**src/rtl/rsa_job_scheduler_if.sv**
```systemverilog
// Job request/response and datapath bundle for the RSA job scheduler.
// Slave side is the scheduler; master side is the requesters plus the engine.
interface rsa_job_scheduler_if #(
  parameter int WordSize = 32
);
  logic [1:0]            req_valid;
  logic [2*WordSize-1:0] req_text;
  logic [2*WordSize-1:0] req_key;
  logic [2*WordSize-1:0] req_mod;
  logic [1:0]            req_ready;
  logic                  rsp_valid;
  logic                  rsp_ready;
  logic                  rsp_id;
  logic [WordSize-1:0]   rsp_text;
  logic                  rsp_timeout;
  logic                  busy;
  logic [WordSize-1:0]   dp_input_text;
  logic [WordSize-1:0]   dp_key;
  logic [WordSize-1:0]   dp_mod;
  logic                  dp_load;
  logic                  dp_running;
  logic                  dp_over;
  logic [WordSize-1:0]   dp_output_text;

  modport master (
    output req_valid, req_text, req_key, req_mod,
    output rsp_ready, dp_over, dp_output_text,
    input  req_ready, rsp_valid, rsp_id, rsp_text,
    input  rsp_timeout, busy,
    input  dp_input_text, dp_key, dp_mod,
    input  dp_load, dp_running
  );

  modport slave (
    input  req_valid, req_text, req_key, req_mod,
    input  rsp_ready, dp_over, dp_output_text,
    output req_ready, rsp_valid, rsp_id, rsp_text,
    output rsp_timeout, busy,
    output dp_input_text, dp_key, dp_mod,
    output dp_load, dp_running
  );
endinterface

```
**src/rtl/rsa_job_scheduler.sv**
```systemverilog
// Two-requester round-robin job scheduler for a modexp datapath.
// One job in flight: IDLE -> LOAD -> RUN -> RESP, with RUN timeout.
module rsa_job_scheduler #(
  parameter int WordSize      = 32,
  parameter int LoadCycles    = 2,
  parameter int TimeoutCycles = 4096
) (
  input logic                clk,
  input logic                reset,
  rsa_job_scheduler_if.slave bus
);
  localparam int LW = (LoadCycles > 1) ? $clog2(LoadCycles) : 1;
  localparam int TW = $clog2(TimeoutCycles);

  typedef enum logic [1:0] {IDLE, LOAD, RUN, RESP} state_t;

  state_t              state, state_nxt;
  logic                prio;
  logic [LW-1:0]       load_cnt;
  logic [TW-1:0]       run_cnt;
  logic                grant_vld, grant_id, accept;
  logic                load_done, run_last;
  logic [WordSize-1:0] text_q, key_q, mod_q, rsp_text_q;
  logic                rsp_id_q, rsp_to_q;

  assign load_done = (load_cnt == LW'(LoadCycles - 1));
  assign run_last  = (run_cnt == TW'(TimeoutCycles - 1));

  always_comb begin
    state_nxt      = state;
    grant_vld      = 1'b0;
    grant_id       = prio;
    accept         = 1'b0;
    bus.req_ready  = 2'b00;
    bus.dp_load    = 1'b0;
    bus.dp_running = 1'b0;
    bus.rsp_valid  = 1'b0;
    unique case (state)
      IDLE: begin
        if (bus.req_valid[prio]) begin
          grant_vld = 1'b1;
          grant_id  = prio;
        end else if (bus.req_valid[~prio]) begin
          grant_vld = 1'b1;
          grant_id  = ~prio;
        end
        // reset gates the grant so req_ready reads 0 while held in reset
        accept = grant_vld && reset;
        if (accept) begin
          bus.req_ready = 2'b01 << grant_id;
          state_nxt     = LOAD;
        end
      end
      LOAD: begin
        bus.dp_load = 1'b1;
        if (load_done) state_nxt = RUN;
      end
      RUN: begin
        bus.dp_running = 1'b1;
        if (bus.dp_over || run_last) state_nxt = RESP;
      end
      RESP: begin
        bus.rsp_valid = 1'b1;
        if (bus.rsp_ready) state_nxt = IDLE;
      end
    endcase
  end

  always_ff @(posedge clk or negedge reset) begin
    if (!reset) state <= IDLE;
    else        state <= state_nxt;
  end

  always_ff @(posedge clk or negedge reset) begin
    if (!reset) begin
      prio       <= 1'b0;
      load_cnt   <= '0;
      run_cnt    <= '0;
      text_q     <= '0;
      key_q      <= '0;
      mod_q      <= '0;
      rsp_text_q <= '0;
      rsp_id_q   <= 1'b0;
      rsp_to_q   <= 1'b0;
    end else begin
      unique case (state)
        IDLE: begin
          if (accept) begin
            text_q   <= grant_id ? bus.req_text[2*WordSize-1:WordSize]
                                 : bus.req_text[WordSize-1:0];
            key_q    <= grant_id ? bus.req_key[2*WordSize-1:WordSize]
                                 : bus.req_key[WordSize-1:0];
            mod_q    <= grant_id ? bus.req_mod[2*WordSize-1:WordSize]
                                 : bus.req_mod[WordSize-1:0];
            rsp_id_q <= grant_id;
            load_cnt <= '0;
          end
        end
        LOAD: begin
          load_cnt <= load_cnt + 1'b1;
          if (load_done) run_cnt <= '0;
        end
        RUN: begin
          // completion wins over a coincident timeout
          if (bus.dp_over) begin
            rsp_text_q <= bus.dp_output_text;
            rsp_to_q   <= 1'b0;
          end else if (run_last) begin
            rsp_text_q <= '0;
            rsp_to_q   <= 1'b1;
          end else begin
            run_cnt <= run_cnt + 1'b1;
          end
        end
        RESP: begin
          if (bus.rsp_ready) prio <= ~rsp_id_q;
        end
      endcase
    end
  end

  assign bus.busy          = (state != IDLE);
  assign bus.rsp_id        = rsp_id_q;
  assign bus.rsp_text      = rsp_text_q;
  assign bus.rsp_timeout   = rsp_to_q;
  assign bus.dp_input_text = text_q;
  assign bus.dp_key        = key_q;
  assign bus.dp_mod        = mod_q;
endmodule

```
**src/flat_wrapper.sv**
```systemverilog
// flat-port wrapper written by rule: the top's interface ports become plain ports
module rsa_job_scheduler_flat 
#(
  parameter int WordSize      = 32,
  parameter int LoadCycles    = 2,
  parameter int TimeoutCycles = 4096
)
  (clk, reset, bus_req_valid, bus_req_text, bus_req_key, bus_req_mod, bus_rsp_ready, bus_dp_over, bus_dp_output_text, bus_req_ready, bus_rsp_valid, bus_rsp_id, bus_rsp_text, bus_rsp_timeout, bus_busy, bus_dp_input_text, bus_dp_key, bus_dp_mod, bus_dp_load, bus_dp_running);
  rsa_job_scheduler_if #(.WordSize(WordSize)) bus_i ();
  input logic clk;
  input logic reset;
  input wire logic [$bits(bus_i.req_valid)-1:0] bus_req_valid;
  input wire logic [$bits(bus_i.req_text)-1:0] bus_req_text;
  input wire logic [$bits(bus_i.req_key)-1:0] bus_req_key;
  input wire logic [$bits(bus_i.req_mod)-1:0] bus_req_mod;
  input wire logic [$bits(bus_i.rsp_ready)-1:0] bus_rsp_ready;
  input wire logic [$bits(bus_i.dp_over)-1:0] bus_dp_over;
  input wire logic [$bits(bus_i.dp_output_text)-1:0] bus_dp_output_text;
  output wire logic [$bits(bus_i.req_ready)-1:0] bus_req_ready;
  output wire logic [$bits(bus_i.rsp_valid)-1:0] bus_rsp_valid;
  output wire logic [$bits(bus_i.rsp_id)-1:0] bus_rsp_id;
  output wire logic [$bits(bus_i.rsp_text)-1:0] bus_rsp_text;
  output wire logic [$bits(bus_i.rsp_timeout)-1:0] bus_rsp_timeout;
  output wire logic [$bits(bus_i.busy)-1:0] bus_busy;
  output wire logic [$bits(bus_i.dp_input_text)-1:0] bus_dp_input_text;
  output wire logic [$bits(bus_i.dp_key)-1:0] bus_dp_key;
  output wire logic [$bits(bus_i.dp_mod)-1:0] bus_dp_mod;
  output wire logic [$bits(bus_i.dp_load)-1:0] bus_dp_load;
  output wire logic [$bits(bus_i.dp_running)-1:0] bus_dp_running;
  assign bus_i.req_valid = bus_req_valid;
  assign bus_i.req_text = bus_req_text;
  assign bus_i.req_key = bus_req_key;
  assign bus_i.req_mod = bus_req_mod;
  assign bus_i.rsp_ready = bus_rsp_ready;
  assign bus_i.dp_over = bus_dp_over;
  assign bus_i.dp_output_text = bus_dp_output_text;
  assign bus_req_ready = bus_i.req_ready;
  assign bus_rsp_valid = bus_i.rsp_valid;
  assign bus_rsp_id = bus_i.rsp_id;
  assign bus_rsp_text = bus_i.rsp_text;
  assign bus_rsp_timeout = bus_i.rsp_timeout;
  assign bus_busy = bus_i.busy;
  assign bus_dp_input_text = bus_i.dp_input_text;
  assign bus_dp_key = bus_i.dp_key;
  assign bus_dp_mod = bus_i.dp_mod;
  assign bus_dp_load = bus_i.dp_load;
  assign bus_dp_running = bus_i.dp_running;
  rsa_job_scheduler #(.WordSize(WordSize), .LoadCycles(LoadCycles), .TimeoutCycles(TimeoutCycles)) u_core (.clk(clk), .reset(reset), .bus(bus_i));
endmodule
```
**config.mk**
```make
export PLATFORM = ihp-sg13g2
export DESIGN_NAME = rsa_job_scheduler_flat
export DESIGN_NICKNAME = d
export VERILOG_FILES = /design/src/rtl/rsa_job_scheduler_if.sv /design/src/rtl/rsa_job_scheduler.sv /design/src/flat_wrapper.sv
export SDC_FILE = /design/constraint.sdc
export NUM_CORES = 1
export LEC_CHECK = 0
export BUFFER_PORTS_ARGS = -buffer_cell sg13g2_buf_2
export CORE_MARGIN = 17
export CORE_UTILIZATION = 47
export CTS_CLUSTER_DIAMETER = 60
export DETAILED_ROUTE_END_ITERATION = 10
export GPL_TIMING_DRIVEN = 1
export PLACE_DENSITY = 0.86
export RECOVER_POWER = 50
export SYNTH_ARGS = -nofsm -noshare
export SYNTH_HDL_FRONTEND = slang
export SYNTH_SLANG_ARGS = --single-unit
```
**constraint.sdc**
```tcl
create_clock -name clk -period 2.65 [get_ports clk]
set_input_delay 0.265 -clock clk [delete_from_list [all_inputs] [get_ports clk]]
set_output_delay 0.265 -clock clk [all_outputs]
set_load 0.05 [all_outputs]
```
# After elaboration in Yosys (flattened, before gate mapping)
# Index checks and enable logic that the tools add are counted.
op_classes:
  n_shift: 1
  mux: 35
  bitwise: 2
  n_addsub: 2
  eq_ne: 11
  n_reduce_logical: 13
  n_lt_le_gt_ge: 2
ops:
  columns: ["cell", "n"]
  rows:
  - ["$mux W32", 5]
  - ["$mux W12", 3]
  - ["$pmux W12 S2", 1]
  - ["$mux W1", 18]
  - ["$add A12 B1 Y12 const B", 1]
  - ["$eq A12 B12 Y1 const B", 1]
  - ["$mux W2", 6]
  - ["$ne A2 B1 Y1 const B", 4]
  - ["$pmux W2 S4", 1]
  - ["$reduce_and A2 Y1", 4]
  - ["$reduce_and A4 Y1", 2]
  - ["$reduce_bool A2 Y1", 4]
  - ["$ne A2 B2 Y1 const B", 3]
  - ["$eq A2 B2 Y1 const B", 2]
  - ["$lt A1 B2 Y1 const B", 2]
  - ["$eq A2 B1 Y1 const B", 1]
  - ["$logic_not A2 Y1", 1]
  - ["$not A1 Y1", 2]
  - ["$pmux W1 S2", 1]
  - ["$shl A1 B1 Y2 const A", 1]
  - ["$add A1 B1 Y1 const B", 1]
  - ["$logic_and A1 B1 Y1", 1]
  - ["$logic_or A1 B1 Y1", 1]
word_totals:
  register_bits: 146
  input_bits: 230
  word_cells: 76

# Logic depth before layout (Yosys ltp)
# Gate-level depths: netlist of the first run.
depth:
  depth_word: 10
  mapped_depth: 9
  ltp_nobuf: 5

# Worst setup path before layout of the first run
# Ideal clock, no wire load.
synth_timing:
  path_kind: "input-to-output"
  start: "input bus_req_valid[1]"
  end: "output bus_req_ready[0]"
  stages: 8
  path_buffers: 5
  t_arrival_ns: 1.175
  slack_ns: 1.210
  path_cell_list: "buf_4 o21ai_1 buf_2 or2_1 buf_4 buf_4 buf_8 nor2_1"
synth_via:
  elab_chain_len: 8
synth_rtl:
  columns: ["item", "line_no", "rtl"]
  rows:
  - ["start, declared", "flat_wrapper.sv:12", "input wire logic [$bits(bus_i.req_valid)-1:0] bus_req_valid;"]
  - ["$mux W1 (not written as such) (2 in a row)", "rsa_job_scheduler.sv:43", "end else if (bus.req_valid[~prio]) begin"]
  - ["$mux W1", "rsa_job_scheduler.sv:43", null]
  - ["$mux W1", "rsa_job_scheduler.sv:40", "if (bus.req_valid[prio]) begin"]
  - ["$mux W1", "rsa_job_scheduler.sv:38", "unique case (state)"]
  - ["$shl A1 B1 Y2 or $logic_and A1 B1 Y1 (tied branches)", "rsa_job_scheduler.sv:50, rsa_job_scheduler.sv:48", null]
  - ["$mux W2 *", "rsa_job_scheduler.sv:49", "if (accept) begin"]
  - ["$mux W2 *", "rsa_job_scheduler.sv:38", null]
  - ["end, declared", "flat_wrapper.sv:19", "output wire logic [$bits(bus_i.req_ready)-1:0] bus_req_ready;"]
# Mark *: on every way between the ends. The rest lies on a longest branch, timed or not. The select of a mux whose other input is x is not followed.

# Worst setup path after layout of the first run
layout_timing:
  start: "register u_core.state[0]"
  end: "output bus_req_ready[1]"
layout_via:
  elab_chain_len: 2
layout_rtl:
  columns: ["item", "line_no", "rtl"]
  rows:
  - ["start, declared", "rsa_job_scheduler.sv:17", "state_t state, state_nxt;"]
  - ["start signal, assigned", "rsa_job_scheduler.sv:71", "else state <= state_nxt;"]
  - ["$logic_not A2 Y1", "rsa_job_scheduler.sv:38", null]
  - ["$mux W2", "rsa_job_scheduler.sv:38", null]
# Every way passes these cells.

==> flow_metrics.py, run 1 <==
metrics = {
    "setup_path": {
        "slowest_stage": "nor2_1",
        "crit_path_max_incr_delay_ns": 0.40,
        "rr_endpoint": "u_core.bus.rsp_text[27]$_DFFE_PN0P_",
        "worstSetupPathType": "reg -> out",
        "startpoint": "u_core.state[0]$_DFFE_PN0P_",
        "r2r_start": "u_core.run_cnt[0]$_DFFE_PN0P_",
        "path_cells": "nor2_2 > inv_4 > nor2_1 > buf_1 > and2_1 > buf_2",
        "reg2reg_slack_ns": 0.78,
        "cp_top_family": "simple AND/OR/NAND/NOR gates",
        "critPathArrivalTime_ns": 1.77,
        "cp_data_required_time_ns": 2.38,
        "reg2reg_depth": 6,
        "worst-path-buf-inv": 3,
        "worstSetupStartpointType": "register",
        "crit_path_end_kind": "output port",
        "cp_max_fo": 8,
    },
    "floorplan": {
        "dieArea_um2": 45000,
        "core_area_um2": 30900,
        "ioPinCount": 366,
        "rows": 46,
        "initial_core_util": 0.483,
        "die_width_um": 212,
        "die_h_um": 212,
        "n_tap_cell": 0,
    },
    "power_and_ir_drop": {
        "combPwrFrac": 0.367,
        "p_sw_mw": 4.36,
        "swShare": 0.378,
        "power_frac_seq": 0.409,
        "p_int_mw": 7.17,
        "clkPwrFrac": 0.224,
        "p_per_area_nw_per_um2": 586,
        "p_leak_nw": 828,
        "ir_drop_mv": 9.04,
    },
    "sta": {
        "timing.hold.ws_ns": 0.0681,
        "final-setup-viol-count": 0,
        "worst_pin_slew_ns": 0.518,
        "rsz0062_at_grt": "false",
        "max_slew_margin": 0.793,
        "finClkSkew_ns": 0.00599,
        "fmax_mhz": 492,
        "fin_crit_sh": 0.767,
        "drv_fanout": 1,
        "hold_viol_final": 0,
        "slew_violations": 0,
        "finalCriticalPeriod_ns": 2.03,
        "tns_ns": 0,
    },
    "logic_synthesis": {
        "synth_nets": 1270,
        "synthesis.area_um2": 14900,
        "synth-seq-cells": 146,
        "ys_warn_count": 1,
        "ys.flop_type": "dfrbpq_1",
        "synth.avg_cell_area_um2": 14.3,
        "ys_seq_area_frac": 0.480,
        "synth_cells": 1040,
        "netlist-cell-type-count": 30,
    },
    "clock_tree": {
        "cts_hold_buf": 0,
        "cts_tree": "built",
        "clk_pin_slew_ns": 0.03,
        "clk_root_buffer_cell": "buf_8",
        "cts_max_path_buffers": 3,
        "htree_num_levels": 5,
        "cts.sinks": 146,
        "cts_resized": 0,
        "postCtsSetupBuffers": 0,
        "cts_buffers": 49,
        "clkLatencyLatePin_ns": 0.36,
    },
    "hold_path": {
        "hold_end": "u_core.bus.rsp_text[25]$_DFFE_PN0P_",
        "hold_start": "bus_dp_output_text[25]",
        "min_path_type": "in -> reg",
        "min_path_cells": 3,
    },
    "layout": {
        "finalInstanceArea_um2": 19700,
        "n_fill_cell": 1629,
        "mostFrequentLayoutCell": "buf_1",
        "num_antenna_cells": 0,
        "layout_common_cells": "277 x buf_1, 251 x buf_2, 160 x inv_1, 146 x dfrbpq_1, 136 x nand2_1",
        "fin_nets": 1738,
        "drive_gt1_frac": 0.201,
        "area_growth_pct": 31.9,
    },
    "drt": {
        "drc": 0,
        "first_pass_iters": 5,
        "wl_metal3_um": 18200,
        "drt_iter0_markers": 746,
        "wl_per_cell_um": 27.8,
        "routed_via_density": 6.09,
        "wirelength_um": 42300,
        "route.vias.total": 9262,
        "wl_metal2_um": 21500,
        "metal4WireLength_um": 2400,
        "ant_nets": 0,
    },
    "run_status": {
        "status": "finished with violations",
        "violations": "max-fanout violations",
    },
    "global_route": {
        "grt_pass1_wl_um": 63500,
        "gr-usage-all-layers": 0.122,
        "grt_overflow_total": 0,
        "grt_max_degree": 17,
        "antenna_found_initial": 0,
        "first_global_vias": 8934,
    },
    "placed_design": {
        "dp_hpwl_um": 35100,
        "portBuffers": 365,
        "dpl_cell_area_um2": 18300,
        "routabilityCongestion": 0.601,
    },
    "job": {
        "maxCapViolations": 0,
    },
}
Yosys cell counts (2+ instances only):
cell | count | area (um^2)
nor2_1 | 6 | 43.5
nor2b_1 | 2 | 18.1
nand4_1 | 103 | 1120
o21ai_1 | 135 | 1220
a21o_1 | 4 | 50.8
or4_1 | 2 | 29.0
and4_1 | 4 | 58.1
nand3b_1 | 5 | 63.5
a22oi_1 | 8 | 86.8
a221oi_1 | 4 | 58.1
and2_1 | 4 | 36.3
buf_8 | 9 | 212
nand2_1 | 136 | 987
a21oi_1 | 10 | 90.7
buf_1 | 50 | 363
nor2_2 | 3 | 32.7
nor3_1 | 96 | 871
inv_1 | 146 | 795
dfrbpq_1 | 146 | 7150
nand3_1 | 107 | 971
buf_4 | 13 | 189
buf_2 | 39 | 354
kinds of logic after synthesis:
family | count (synthesis) | synth area share
simple gates | 473 | 0.288
buf+inv | 258 | 0.129
compound gates | 162 | 0.102
flops | 146 | 0.480
xor+xnor | 1 | 0.000974
state kept, by name, summed over array words and instances (netlist names):
signal,count
u_core.bus.rsp_id,1
u_core.prio,1
u_core.bus.dp_key,32
u_core.bus.dp_input_text,32
u_core.bus.rsp_timeout,1
u_core.run_cnt,12
u_core.state,2
u_core.bus.dp_mod,32
u_core.bus.rsp_text,32
u_core.load_cnt,1
metrics by stage:
stage | cells | power [mW] | utilization | setup WS [ns]
after floorplan | 1040 | 7.72 | - | 1.21
after global placement | 1457 | 9.01 | 0.592 | 0.933
after detailed placement | 1457 | 9.13 | 0.592 | 0.809
after CTS | 1520 | 11.7 | 0.643 | 0.562
after global routing | 1520 | 12.0 | 0.636 | 0.441
final | 1520 | 11.5 | 0.636 | 0.616
area by class of cell:
cell class	instances	area [um^2]	share of cell area
flip-flops and latches	146	7150	0.364
clock buffers	49	1500	0.0765
multi-input cells	636	5830	0.297
clock inverters	14	76.2	0.00388
inverters	147	806	0.0410
repair buffers	528	4290	0.218
layer usage:
| metal | GRT usage | up-vias | share of wire |
|---|---|---|---|
| Metal4 | 0.00186 | 8 | 0.057 |
| Metal1 | - | 4600 | - |
| Metal5 | 0.000698 | - | 0.0039 |
| Metal2 | 0.314 | 4259 | 0.51 |
| Metal3 | 0.186 | 395 | 0.43 |
worst register-to-register path: stages, from the launching register on:
cell and delay (ns):
dfrbpq_1 0.24, and4_1 0.27, nand4_1 0.44, a21oi_2 0.31, buf_1 0.17, buf_1 0.21
o21ai_1 0.11
worst max-delay path by stage:
stage	end	slack [ns]	depth (start not counted)
5_1_grt	bus_req_ready[1]	0.44	6
3_3_place_gp	u_core.bus.rsp_text[27]$_DFFE_PN0P_	0.93	6
6_report	bus_req_ready[1]	0.62	6
4_1_cts	bus_req_ready[1]	0.56	6
3_5_place_dp	u_core.bus.rsp_text[27]$_DFFE_PN0P_	0.81	6
2_1_floorplan	bus_req_ready[0]	1.21	8
power groups by stage:
stage	logic, mW	clock network, mW	registers (mW)
6_report	4.23	2.58	4.71
5_1_grt	4.54	2.71	4.79
4_1_cts	4.40	2.60	4.73
3_5_place_dp	4.39	0	4.74
3_3_place_gp	4.29	0	4.72
2_1_floorplan	1.68	0	6.04
(Power assumes the default switching activity.)
==> inputs of run 2 (changes only) <==
--- a/config.mk
+++ b/config.mk
@@ -7,11 +7,11 @@
 export LEC_CHECK = 0
 export BUFFER_PORTS_ARGS = -buffer_cell sg13g2_buf_2
 export CORE_MARGIN = 17
-export CORE_UTILIZATION = 47
+export CORE_UTILIZATION = 46
 export CTS_CLUSTER_DIAMETER = 60
 export DETAILED_ROUTE_END_ITERATION = 10
 export GPL_TIMING_DRIVEN = 1
-export PLACE_DENSITY = 0.86
+export PLACE_DENSITY = 0.88
 export RECOVER_POWER = 50
 export SYNTH_ARGS = -nofsm -noshare
 export SYNTH_HDL_FRONTEND = slang
==> constraint.sdc (replaced) <==
create_clock -name clk -period 1.8 [get_ports clk]
set_input_delay 0.18 -clock clk [delete_from_list [all_inputs] [get_ports clk]]
set_output_delay 0.18 -clock clk [all_outputs]
set_load 0.05 [all_outputs]
==> flow_metrics.py, run 2 (same netlist as run 1, synthesis figures left out) <==
metrics = {
    "setup_path": {
        "crit_path_end_kind": "output port",
        "worstSetupStartpointType": "register",
        "worstSetupPathType": "reg -> out",
        "cp_max_fo": 8,
        "critPathArrivalTime_ns": 1.47,
        "reg2reg_depth": 9,
        "cp_data_required_time_ns": 1.62,
    },
    "floorplan": {
        "core_area_um2": 31900,
        "die_width_um": 214,
        "rows": 47,
        "ioPinCount": 366,
        "initial_core_util": 0.467,
        "dieArea_um2": 45800,
        "die_h_um": 214,
        "n_tap_cell": 0,
    },
    "sta": {
        "rsz0062_at_grt": "false",
        "slew_violations": 0,
        "fin_crit_sh": 0.918,
        "finalCriticalPeriod_ns": 1.65,
        "final-setup-viol-count": 0,
        "max_slew_margin": 0.832,
        "fmax_mhz": 605,
        "tns_ns": 0,
        "finClkSkew_ns": 0.0128,
        "worst_pin_slew_ns": 0.420,
        "hold_viol_final": 0,
        "drv_fanout": 1,
    },
    "layout": {
        "num_antenna_cells": 0,
        "area_growth_pct": 39.2,
        "drive_gt1_frac": 0.205,
        "layout_common_cells": "285 x buf_1, 263 x buf_2, 160 x inv_1, 146 x dfrbpq_1, 136 x nand2_1",
        "n_fill_cell": 1602,
        "fin_nets": 1812,
        "mostFrequentLayoutCell": "buf_1",
    },
    "drt": {
        "wirelength_um": 47800,
        "first_pass_iters": 5,
        "wl_per_cell_um": 30.0,
        "drt_iter0_markers": 1103,
        "ant_nets": 0,
        "route.vias.total": 10200,
        "routed_via_density": 6.41,
        "drc": 0,
    },
    "clock_tree": {
        "clk_pin_slew_ns": 0.03,
        "cts_max_path_buffers": 3,
        "htree_num_levels": 5,
        "clkLatencyLatePin_ns": 0.37,
        "cts_tree": "built",
        "clk_root_buffer_cell": "buf_8",
        "postCtsSetupBuffers": 0,
        "cts_buffers": 49,
        "cts.sinks": 146,
    },
    "run_status": {
        "violations": "max-fanout violations",
        "status": "finished with violations",
    },
    "power_and_ir_drop": {
        "p_per_area_nw_per_um2": 840,
        "p_int_mw": 10.7,
        "clkPwrFrac": 0.221,
        "p_leak_nw": 852,
        "ir_drop_mv": 15.5,
        "swShare": 0.384,
        "p_sw_mw": 6.69,
        "power_frac_seq": 0.400,
        "combPwrFrac": 0.378,
        "power_mw": 17.4,
    },
    "placed_design": {
        "portBuffers": 365,
        "routabilityCongestion": 0.596,
        "dp_hpwl_um": 35100,
    },
    "global_route": {
        "grt_max_degree": 17,
        "grt_pass1_wl_um": 70400,
        "first_global_vias": 9667,
        "antenna_found_initial": 0,
        "gr-usage-all-layers": 0.135,
        "grt_overflow_total": 0,
    },
    "hold_path": {
        "min_path_cells": 3,
        "min_path_type": "in -> reg",
    },
    "job": {
        "maxCapViolations": 0,
    },
}
==> run 2: cell type report <==
| type | count | area, um^2 | share of cell area |
|---|---|---|---|
| Sequential cell | 146 | 7150 | 0.345 |
| Multi-Input combinational cell | 636 | 5830 | 0.281 |
| Timing Repair Buffer | 602 | 5380 | 0.259 |
| Clock buffer | 49 | 1500 | 0.0725 |
| Inverter | 147 | 806 | 0.0388 |
| Clock inverter | 14 | 76.2 | 0.00367 |
==> run 2: power by group through the flow <==
stage | Clock [mW] | Combinational [mW] | Sequential (mW)
finish | 3.86 | 6.59 | 6.98
global route | 4.05 | 7.03 | 7.08
CTS | 3.86 | 6.71 | 6.95
detailed placement | 0 | 6.61 | 6.97
global placement | 0 | 6.46 | 6.94
floorplan | 0 | 2.47 | 8.89
==> run 2: worst paths after layout <==
kind                                                            endpoint                                     start  slack, ns
worst max-delay path                                    bus_req_ready[1]               u_core.state[0]$_DFFE_PN0P_       0.15
worst min-delay path            u_core.bus.dp_input_text[24]$_DFFE_PN0P_                          bus_req_text[56]       0.02
worst max register to register         u_core.bus.dp_mod[28]$_DFFE_PN0P_               u_core.state[0]$_DFFE_PN0P_       0.24
worst min register to register  u_core.bus.dp_input_text[11]$_DFFE_PN0P_  u_core.bus.dp_input_text[11]$_DFFE_PN0P_       0.29
max in group asynchronous            u_core.bus.rsp_text[21]$_DFFE_PN0P_                                     reset       0.53
min in group asynchronous              u_core.bus.dp_key[29]$_DFFE_PN0P_                                     reset       0.20
==> run 2: per-layer routing <==
metal	up-vias	track usage	wire length, um
Metal1	4749	-	-
Metal2	4752	0.353	23700
Metal3	703	0.190	19300
Metal4	8	0.0151	4720
Metal5	-	0	28
==> run 2: metrics by stage <==
| step | utilization | std cells | area (um^2) | worst slack [ns] | hold WS [ns] |
|---|---|---|---|---|---|
| floorplan | - | 1040 | 14900 | 0.530 | 0.276 |
| global placement | 0.583 | 1483 | 18600 | 0.276 | 0.286 |
| detailed placement | 0.583 | 1484 | 18600 | 0.278 | 0.289 |
| CTS | 0.654 | 1588 | 20800 | 0.122 | 0.0000843 |
| global route | 0.651 | 1594 | 20700 | 0.0181 | 0.00116 |
| finish | 0.651 | 1594 | 20700 | 0.147 | 0.0170 |
==> run 2: timing repair <==
action,4_1_cts,5_1_grt
setup endpoints to repair,1,0
hold endpoints to repair,41,6
hold buffers,41,6
resized for setup,1,0
==> run 2: worst max-delay path: stages, from the launching register on <==
cell and delay [ns]:
dfrbpq_1 0.24, nor2_2 0.13, inv_4 0.08, nor2_2 0.15, buf_1 0.22, and2_1 0.14
buf_2 0.16
==> inputs of run 3 (changes only) <==
--- a/config.mk
+++ b/config.mk
@@ -6,12 +6,13 @@
 export NUM_CORES = 1
 export LEC_CHECK = 0
 export BUFFER_PORTS_ARGS = -buffer_cell sg13g2_buf_2
+export CAP_MARGIN = 0
 export CORE_MARGIN = 17
-export CORE_UTILIZATION = 46
+export CORE_UTILIZATION = 47
 export CTS_CLUSTER_DIAMETER = 60
 export DETAILED_ROUTE_END_ITERATION = 10
 export GPL_TIMING_DRIVEN = 1
-export PLACE_DENSITY = 0.88
+export PLACE_DENSITY = 0.86
 export RECOVER_POWER = 50
 export SYNTH_ARGS = -nofsm -noshare
 export SYNTH_HDL_FRONTEND = slang
==> constraint.sdc (replaced) <==
create_clock -name clk -period 1.9 [get_ports clk]
set_input_delay 0.19 -clock clk [delete_from_list [all_inputs] [get_ports clk]]
set_output_delay 0.19 -clock clk [all_outputs]
set_load 0.05 [all_outputs]
==> flow_metrics.py, run 3 (same netlist as run 1, synthesis figures left out) <==
metrics = {
    "drt": {
        "route.vias.total": 9867,
        "routed_via_density": 6.28,
        "wl_per_cell_um": 29.7,
        "metal4WireLength_um": 3600,
        "drc": 0,
        "ant_nets": 0,
        "first_pass_iters": 5,
        "wl_metal3_um": 19000,
        "drt_iter0_markers": 1136,
        "wirelength_um": 46700,
        "wl_metal2_um": 24100,
    },
    "power_and_ir_drop": {
        "clkPwrFrac": 0.224,
        "ir_drop_mv": 26.0,
        "swShare": 0.383,
        "p_per_area_nw_per_um2": 805,
        "p_sw_mw": 6.32,
        "power_mw": 16.5,
        "p_leak_nw": 796,
        "p_int_mw": 10.2,
        "combPwrFrac": 0.377,
        "power_frac_seq": 0.399,
    },
    "sta": {
        "slew_violations": 0,
        "worst_pin_slew_ns": 0.490,
        "hold_viol_final": 0,
        "final-setup-viol-count": 0,
        "fin_crit_sh": 0.857,
        "rsz0062_at_grt": "false",
        "max_slew_margin": 0.805,
        "drv_fanout": 1,
        "tns_ns": 0,
        "timing.hold.ws_ns": 0.0193,
        "finalCriticalPeriod_ns": 1.63,
        "fmax_mhz": 614,
        "finClkSkew_ns": 0.00922,
    },
    "clock_tree": {
        "clk_pin_slew_ns": 0.03,
        "clkLatencyLatePin_ns": 0.37,
        "cts_hold_buf": 31,
        "postCtsSetupBuffers": 0,
        "cts_resized": 0,
        "htree_num_levels": 5,
        "cts.sinks": 146,
        "cts_max_path_buffers": 3,
        "clk_root_buffer_cell": "buf_8",
        "cts_tree": "built",
        "cts_buffers": 49,
    },
    "layout": {
        "finalInstanceArea_um2": 20500,
        "drive_gt1_frac": 0.218,
        "layout_common_cells": "284 x buf_2, 257 x buf_1, 160 x inv_1, 146 x dfrbpq_1, 136 x nand2_1",
        "fin_nets": 1790,
        "area_growth_pct": 37.4,
        "fin_cells": 1572,
        "num_antenna_cells": 0,
        "mostFrequentLayoutCell": "buf_2",
    },
    "placed_design": {
        "portBuffers": 365,
        "dpl_cell_area_um2": 18500,
        "dpl.cell_count": 1474,
        "routabilityCongestion": 0.613,
        "dp_hpwl_um": 35600,
    },
    "floorplan": {
        "core_area_um2": 30900,
        "die_width_um": 212,
        "rows": 46,
        "initial_core_util": 0.483,
        "dieArea_um2": 45000,
        "n_tap_cell": 0,
        "die_h_um": 212,
        "ioPinCount": 366,
    },
    "run_status": {
        "status": "finished with violations",
        "violations": "max-fanout violations",
    },
    "global_route": {
        "grt_max_degree": 17,
        "gr-usage-all-layers": 0.136,
        "grt_overflow_total": 0,
        "antenna_found_initial": 0,
        "grt_pass1_wl_um": 69800,
        "first_global_vias": 9520,
    },
    "setup_path": {
        "worst-path-stages": 6,
        "cp_max_fo": 8,
        "path_cells": "nor2_2 > inv_4 > nor2_1 > buf_1 > and2_1 > buf_2",
        "worstSetupStartpointType": "register",
        "crit_path_max_incr_delay_ns": 0.23,
        "reg2reg_slack_ns": 0.33,
        "critPathArrivalTime_ns": 1.44,
        "cp_top_family": "buffers and inverters",
        "endpoint": "bus_req_ready[1]",
        "r2r_start": "u_core.run_cnt[0]$_DFFE_PN0P_",
        "reg2reg_depth": 6,
        "worstSetupPathType": "reg -> out",
        "worst-path-buf-inv": 3,
        "startpoint": "u_core.state[0]$_DFFE_PN0P_",
        "slowest_stage": "dfrbpq_1",
        "rr_endpoint": "u_core.bus.rsp_text[18]$_DFFE_PN0P_",
        "cp_data_required_time_ns": 1.71,
        "crit_path_end_kind": "output port",
    },
    "hold_path": {
        "min_path_type": "in -> reg",
        "min_path_cells": 3,
    },
    "job": {
        "maxCapViolations": 0,
    },
}
run 3: tightest hold or removal path, delay by kind of cell:
family                 cells  cell delay (ns)
buffers and inverters      1             0.06
and+or+nand+nor            2             0.11
run 3: worst min path at each step:
stage | from | endpoint
3_3_place_gp | u_core.bus.rsp_timeout$_DFFE_PN0P_ | u_core.bus.rsp_timeout$_DFFE_PN0P_
2_1_floorplan | u_core.run_cnt[11]$_DFFE_PN0P_ | u_core.run_cnt[11]$_DFFE_PN0P_
3_5_place_dp | u_core.bus.rsp_text[28]$_DFFE_PN0P_ | u_core.bus.rsp_text[28]$_DFFE_PN0P_
4_1_cts | bus_req_mod[35] | u_core.bus.dp_mod[3]$_DFFE_PN0P_
6_report | bus_req_key[56] | u_core.bus.dp_key[24]$_DFFE_PN0P_
5_1_grt | bus_req_key[34] | u_core.bus.dp_key[2]$_DFFE_PN0P_
run 3: area by class of cell:
type                            instances  area (um^2)
Fill cell                            1563        10400
Sequential cell                       146         7150
Clock inverter                         14         76.2
Clock buffer                           49         1500
Timing Repair Buffer                  580         5110
Inverter                              147          806
Multi-Input combinational cell        636         5830
run 3: per-layer routing:
metal,part of all wire,track usage,vias to the layer above
Metal1,-,-,4698
Metal2,0.52,0.357,4566
Metal3,0.41,0.193,595
Metal4,0.077,0.0126,8
Metal5,0.00079,0,-
run 3: power groups by stage:
| stage | registers (mW) | logic (mW) | clock network [mW] |
|---|---|---|---|
| final | 6.58 | 6.22 | 3.69 |
| after global placement | 6.56 | 6.11 | 0 |
| after floorplan | 8.42 | 2.34 | 0 |
| after CTS | 6.57 | 6.33 | 3.67 |
| after detailed placement | 6.59 | 6.26 | 0 |
| after global routing | 6.69 | 6.65 | 3.85 |
run 3: per-stage QoR:
stage / worst slack (ns) / utilization
2_1_floorplan: 0.610 / -
3_3_place_gp: 0.419 / 0.598
3_5_place_dp: 0.352 / 0.599
4_1_cts: 0.251 / 0.666
5_1_grt: 0.160 / 0.663
6_report: 0.272 / 0.663
